===== src/rtl/cic_dec_ctrl.sv =====
// Run-time sequencer for a programmable CIC decimator: gates samples in, applies factor changes via
// a flush/settle sequence that discards transient outputs, and buffers results behind valid/ready.
module cic_dec_ctrl #(
    parameter int unsigned SECTIONS       = 3,
    parameter int unsigned FACTOR_W       = 16,
    parameter int unsigned DEFAULT_FACTOR = 5,
    parameter int unsigned IN_W           = 12,
    parameter int unsigned OUT_W          = 18,
    parameter int unsigned FLUSH_CYCLES   = 4
) (
    input  logic                clk,
    input  logic                reset,
    input  logic                enable,
    input  logic [FACTOR_W-1:0] cfg_factor,
    input  logic                cfg_load,
    input  logic                in_valid,
    input  logic [IN_W-1:0]     in_data,
    output logic                cic_ce,
    output logic [IN_W-1:0]     cic_din,
    output logic                cic_rst,
    output logic [FACTOR_W-1:0] cic_factor,
    input  logic                cic_ce_out,
    input  logic [OUT_W-1:0]    cic_dout,
    output logic                out_valid,
    output logic [OUT_W-1:0]    out_data,
    input  logic                out_ready,
    output logic                busy,
    output logic                cfg_err,
    output logic                overrun
);

    localparam int unsigned FlushW  = (FLUSH_CYCLES > 1) ? $clog2(FLUSH_CYCLES + 1) : 1;
    localparam int unsigned SettleW = (SECTIONS > 1) ? $clog2(SECTIONS + 1) : 1;

    typedef enum logic [1:0] {StIdle, StFlush, StSettle, StRun} state_t;

    state_t              state;
    logic [FACTOR_W-1:0] factor_active;
    logic [FACTOR_W-1:0] pending;
    logic                pend_flag;
    logic [FlushW-1:0]   flush_cnt;
    logic [SettleW-1:0]  settle_cnt;
    logic                load_ok;

    assign load_ok    = cfg_load && (cfg_factor != '0);
    assign cic_factor = factor_active;
    assign busy       = (state == StFlush) || (state == StSettle);

    always_ff @(posedge clk or posedge reset) begin
        if (reset) begin
            state         <= StIdle;
            factor_active <= FACTOR_W'(DEFAULT_FACTOR);
            pending       <= FACTOR_W'(DEFAULT_FACTOR);
            pend_flag     <= 1'b0;
            flush_cnt     <= '0;
            settle_cnt    <= '0;
            cic_ce        <= 1'b0;
            cic_din       <= '0;
            cic_rst       <= 1'b0;
            out_valid     <= 1'b0;
            out_data      <= '0;
            cfg_err       <= 1'b0;
            overrun       <= 1'b0;
        end else begin
            cfg_err <= cfg_load && (cfg_factor == '0);
            if (load_ok) begin
                pending   <= cfg_factor;
                pend_flag <= 1'b1;
            end
            if (out_valid && out_ready) begin
                out_valid <= 1'b0;
            end

            if (!enable) begin
                state     <= StIdle;
                cic_rst   <= 1'b0;
                cic_ce    <= 1'b0;
                out_valid <= 1'b0;
                overrun   <= 1'b0;
            end else begin
                unique case (state)
                    StIdle: begin
                        state         <= StFlush;
                        cic_rst       <= 1'b1;
                        cic_ce        <= 1'b0;
                        flush_cnt     <= '0;
                        factor_active <= pending;
                        pend_flag     <= load_ok;
                        out_valid     <= 1'b0;
                        overrun       <= 1'b0;
                    end
                    StFlush: begin
                        cic_ce <= 1'b0;
                        if (flush_cnt == FlushW'(FLUSH_CYCLES - 1)) begin
                            state      <= StSettle;
                            cic_rst    <= 1'b0;
                            settle_cnt <= '0;
                        end else begin
                            flush_cnt <= flush_cnt + 1'b1;
                        end
                    end
                    StSettle: begin
                        cic_ce  <= in_valid;
                        cic_din <= in_data;
                        // Transient outputs are counted and discarded, never buffered.
                        if (cic_ce_out) begin
                            if (settle_cnt == SettleW'(SECTIONS - 1)) begin
                                state <= StRun;
                            end else begin
                                settle_cnt <= settle_cnt + 1'b1;
                            end
                        end
                    end
                    StRun: begin
                        cic_ce  <= in_valid;
                        cic_din <= in_data;
                        if (cic_ce_out) begin
                            if (!out_valid || out_ready) begin
                                out_data  <= cic_dout;
                                out_valid <= 1'b1;
                            end else begin
                                overrun <= 1'b1;
                            end
                        end
                        // Buffered sample stays offered across the re-flush.
                        if (pend_flag) begin
                            state         <= StFlush;
                            cic_rst       <= 1'b1;
                            cic_ce        <= 1'b0;
                            flush_cnt     <= '0;
                            factor_active <= pending;
                            pend_flag     <= load_ok;
                        end
                    end
                    default: state <= StIdle;
                endcase
            end
        end
    end

endmodule


===== config.mk =====
export PLATFORM = ihp-sg13g2
export DESIGN_NAME = cic_dec_ctrl
export DESIGN_NICKNAME = d
export VERILOG_FILES = /design/src/rtl/cic_dec_ctrl.sv
export SDC_FILE = /design/constraint.sdc
export NUM_CORES = 1
export LEC_CHECK = 0
export ABC_AREA = 1
export BUFFER_PORTS_ARGS = -buffer_cell sg13g2_buf_4
export CELL_PAD_IN_SITES_DETAIL_PLACEMENT = 1
export CELL_PAD_IN_SITES_GLOBAL_PLACEMENT = 1
export CORE_ASPECT_RATIO = 0.9
export CORE_UTILIZATION = 41
export DETAILED_ROUTE_END_ITERATION = 10
export GPL_ROUTABILITY_DRIVEN = 0
export PLACE_DENSITY_LB_ADDON = 0.1
export SETUP_SLACK_MARGIN = 0.3
export SLEW_MARGIN = 0
export SYNTH_ARGS = -nofsm -noshare
export SYNTH_HDL_FRONTEND = slang
export SYNTH_SLANG_ARGS = --single-unit

===== constraint.sdc =====
create_clock -name clk -period 2.2 [get_ports clk]
set_clock_uncertainty 0.05 [all_clocks]
set_input_delay 0.44 -clock clk [delete_from_list [all_inputs] [get_ports clk]]
set_output_delay 0.44 -clock clk [all_outputs]
set_load 0.005 [all_outputs]

==> metrics.log <==
[metrics] max frequency: 0.694 GHz
[metrics] Sum Neg Setup Slack: 0 ps
[metrics] number of max-slew violations in the final report: 0
[metrics] Internal: 3.67 mW
[metrics] port buffer count: 104
[metrics] routed via count: 2485
[metrics] Max transition margin: 90.7%
[metrics] critical path class: register to output pin
[metrics] pin count of the biggest net entering global routing: 17
[metrics] worst hold path class: input port to register
[metrics] clock tree root driver cell: sg13g2_buf_4
[metrics] first-pass GRT wire length: 18.4 mm
[metrics] wire per inst: 23.9 um
[metrics] clock network power share: 19.6%
[metrics] outcome: finished with violations
[metrics] CP arrival: 950 ps
[metrics] total wire length: 11.5 mm
[metrics] Detail Route Metal3 WL: 5.20 mm
[metrics] Finish-stage setup viols: 0
[metrics] placed inst area: 7580 um^2
[metrics] Post CTS Setup Buffer Count: 0
[metrics] distinct cell type count of the synthesized netlist: 20
[metrics] number of nets in the synthesized netlist: 392
[metrics] CTS tree: built
[metrics] Power Dens Cells: 580 nW/um^2
[metrics] count of filler cells inserted in the layout: 937
[metrics] number of levels the H-tree was split into: 4
[metrics] number of buffers added to fix hold violations after cts: 0
[metrics] peak fanout along the critical path: 5
[metrics] initial detailed-routing violation count: 70
[metrics] footprint of the multi-input gates: 1910 um^2
[metrics] final worst-path cycle share: 65.5%
[metrics] data required time of the critical path: 1710 ps
[metrics] reported net switching power: 959 uW
[metrics] worst slack, placed: 691 ps
[metrics] combinational share of power: 23.1%
[metrics] power after layout: 4.63 mW
[metrics] Ys Warns: 1
[metrics] Hold Fails Final Rpt: 0
[metrics] slew at the pin with the worst max-slew slack: 233 ps
[metrics] commonest non-fill, non-tap cell in the layout: sg13g2_buf_4
[metrics] share of layout cells above drive strength 1: 34.2%
[metrics] critical path startpoint: state[0]$_DFFE_PP0P_
[metrics] core area: 14400 um^2
[metrics] clock latency reported for the late side of the worst-skew pair: 320 ps
[metrics] area enclosed by the die boundary: 24400 um^2
[metrics] sum of Metal4 wire segment lengths after detailed routing: 44 um
[metrics] unrepaired setup endpoints after global routing: false
[metrics] vertical extent of the die: 150 um
[metrics] HP Start: in_valid
[metrics] post-DP HPWL: 9.59 mm
[metrics] worst reg2reg endpoint: out_data[9]$_DFFE_PP0P_
[metrics] portion of synthesized cell area occupied by the leading cell type: 61.1%
[metrics] detailed-routing wirelength on Metal2: 6.29 mm
[metrics] number of synthesized register bits: 75
[metrics] Hold Path End: cic_ce$_DFF_PP0_
[metrics] Final min period: 1440 ps
[metrics] max-cap check violation count: 0
[metrics] finished layout cell area: 7990 um^2
[metrics] I/O pin count: 105
[metrics] overall overflow remaining after global route: 0
[metrics] type of destination of the critical path: output pin
[metrics] antenna viol nets, final: 0
[metrics] Critical R2R Launch: state[1]$_DFFE_PP0P_
[metrics] 1st-pass router iterations: 4
[metrics] largest vdd supply drop: 16.3 mV
[metrics] leading area contributor after synthesis: sg13g2_dfrbpq_1
[metrics] highest-count cells in the layout ignoring fill and taps: 106 x sg13g2_buf_4, 75 x sg13g2_dfrbpq_1, 69 x sg13g2_nand2_1
[metrics] Mapped Area: 6020 um^2
[metrics] Flop pwr share: 57.3%
[metrics] CTS Buf Count: 17
[metrics] Worst setup SP type: register
[metrics] starting density of the core: 41.7%
[metrics] number of cell rows: 30
[metrics] register area share after synthesis: 61.1%
[metrics] max-fanout violation count: 1
[metrics] final net count: 532
[metrics] gate count of the mapped netlist: 339
[metrics] Ant. Diodes: 0
[metrics] register cell area after layout: 3670 um^2
[metrics] worst-case register-to-register setup slack: 950 ps
[metrics] main area contributors after synthesis: sg13g2_dfrbpq_1 61%, sg13g2_nand2_1 8.3%, sg13g2_o21ai_1 5.3%, sg13g2_nand2_2 4.7%, sg13g2_inv_1 4.0%
[metrics] cts repair resizes: 0
[metrics] Worst R2R Path Depth: 6
[metrics] final worst setup slack: 759 ps
[metrics] vias per std cell: 5.16
[metrics] Area growth syn-to-layout: 32.9%
[metrics] hold depth: 2
[metrics] Bufs on Longest Clock Path: 2
[metrics] Lkg Pwr: 418 nW
[metrics] # clock sinks: 75
[metrics] initial antenna violation count: 0
[metrics] chip width: 163 um
[metrics] global-route total usage across every layer: 6.71%
[metrics] violated checks: fanout limit
[metrics] DRC violation count after routing: 0
[metrics] switching part of the total: 20.7%
[metrics] core utilization of the finished layout: 55.4%
[metrics] mean instance size in the synthesized netlist: 17.7 um^2
[metrics] vias in the first global route: 2847
[metrics] Tapcell Cnt: 0
[metrics] clock transition time at the flip-flop clock pins of the worst setup and hold paths: 30 ps
-- synthesized netlist by cell type, drive strengths merged --
cell type / instances
a21o: 1
a21oi: 9
and2: 1
buf: 12
dfrbpq: 75
inv: 47
mux2: 13
nand2: 95
nand2b: 2
nand3: 22
nor2: 23
nor2b: 2
nor3: 2
o21ai: 35
-- logic make-up (layout without fill, tap and decap cells) --
| logic type | count (synthesis) | after routing | synth area share (%) |
|---|---|---|---|
| and+or+nand+nor | 147 | 147 | 21.0 |
| muxes | 13 | 13 | 3.92 |
| buffers and inverters | 59 | 202 | 7.18 |
| AOI/OAI and AO/OA | 45 | 45 | 6.85 |
| DFF | 75 | 75 | 61.1 |
-- how the worst max path moves through the flow --
stage / cells after the start / slack [ps] / end
after floorplan: 1 / 850 / cfg_err$_DFF_PP0_
after global placement: 7 / 760 / out_data[11]$_DFFE_PP0P_
after detailed placement: 7 / 690 / out_data[9]$_DFFE_PP0P_
after CTS: 5 / 740 / busy
after global routing: 5 / 650 / busy
final: 5 / 760 / busy
-- final cells by class --
cell class | count | share of cell area [%]
timing repair buffer | 133 | 21.6
inverter | 47 | 3.29
multi-input combinational | 205 | 23.9
clock buffer | 17 | 4.90
sequential | 75 | 46.0
clock inverter | 5 | 0.340
-- routing by layer --
layer | global-route usage, % | vias up | share of wire (%)
Metal5 | 0 | - | 0
Metal3 | 10.9 | 8 | 45
Metal1 | - | 1413 | -
Metal2 | 16.6 | 1064 | 55
Metal4 | 0 | 0 | 0.38
-- power groups by stage --
stage               logic (mW)  clock network (mW)  registers, mW
finish                    1.07               0.906           2.66
global placement          1.08                   0           2.67
floorplan                0.430                   0           2.64
detailed placement        1.10                   0           2.68
global route              1.20               0.990           2.70
CTS                       1.11               0.932           2.67
-- critical path, stage by stage (launching register included) --
cell	delay [ps]
sg13g2_dfrbpq_1	220
sg13g2_inv_2	60
sg13g2_nor2_2	100
sg13g2_inv_2	70
sg13g2_nand2_1	70
sg13g2_buf_4	110
-- per-stage QoR --
step / std cells / hold slack [ps]
after floorplan: 339 / 196
after global placement: 460 / 207
after detailed placement: 460 / 214
after CTS: 482 / 204
after global routing: 482 / 193
final: 482 / 215
-- registers in the layout (all words and copies together), names as in the netlist --
signal and cells:
pend_flag 1, out_valid 1, settle_cnt 2, cfg_err 1, out_data 18, pending 16
cic_factor 16, state 2, cic_din 12, overrun 1, flush_cnt 3, cic_rst 1
cic_ce 1
Note: power is estimated with default switching activity, not from simulation.
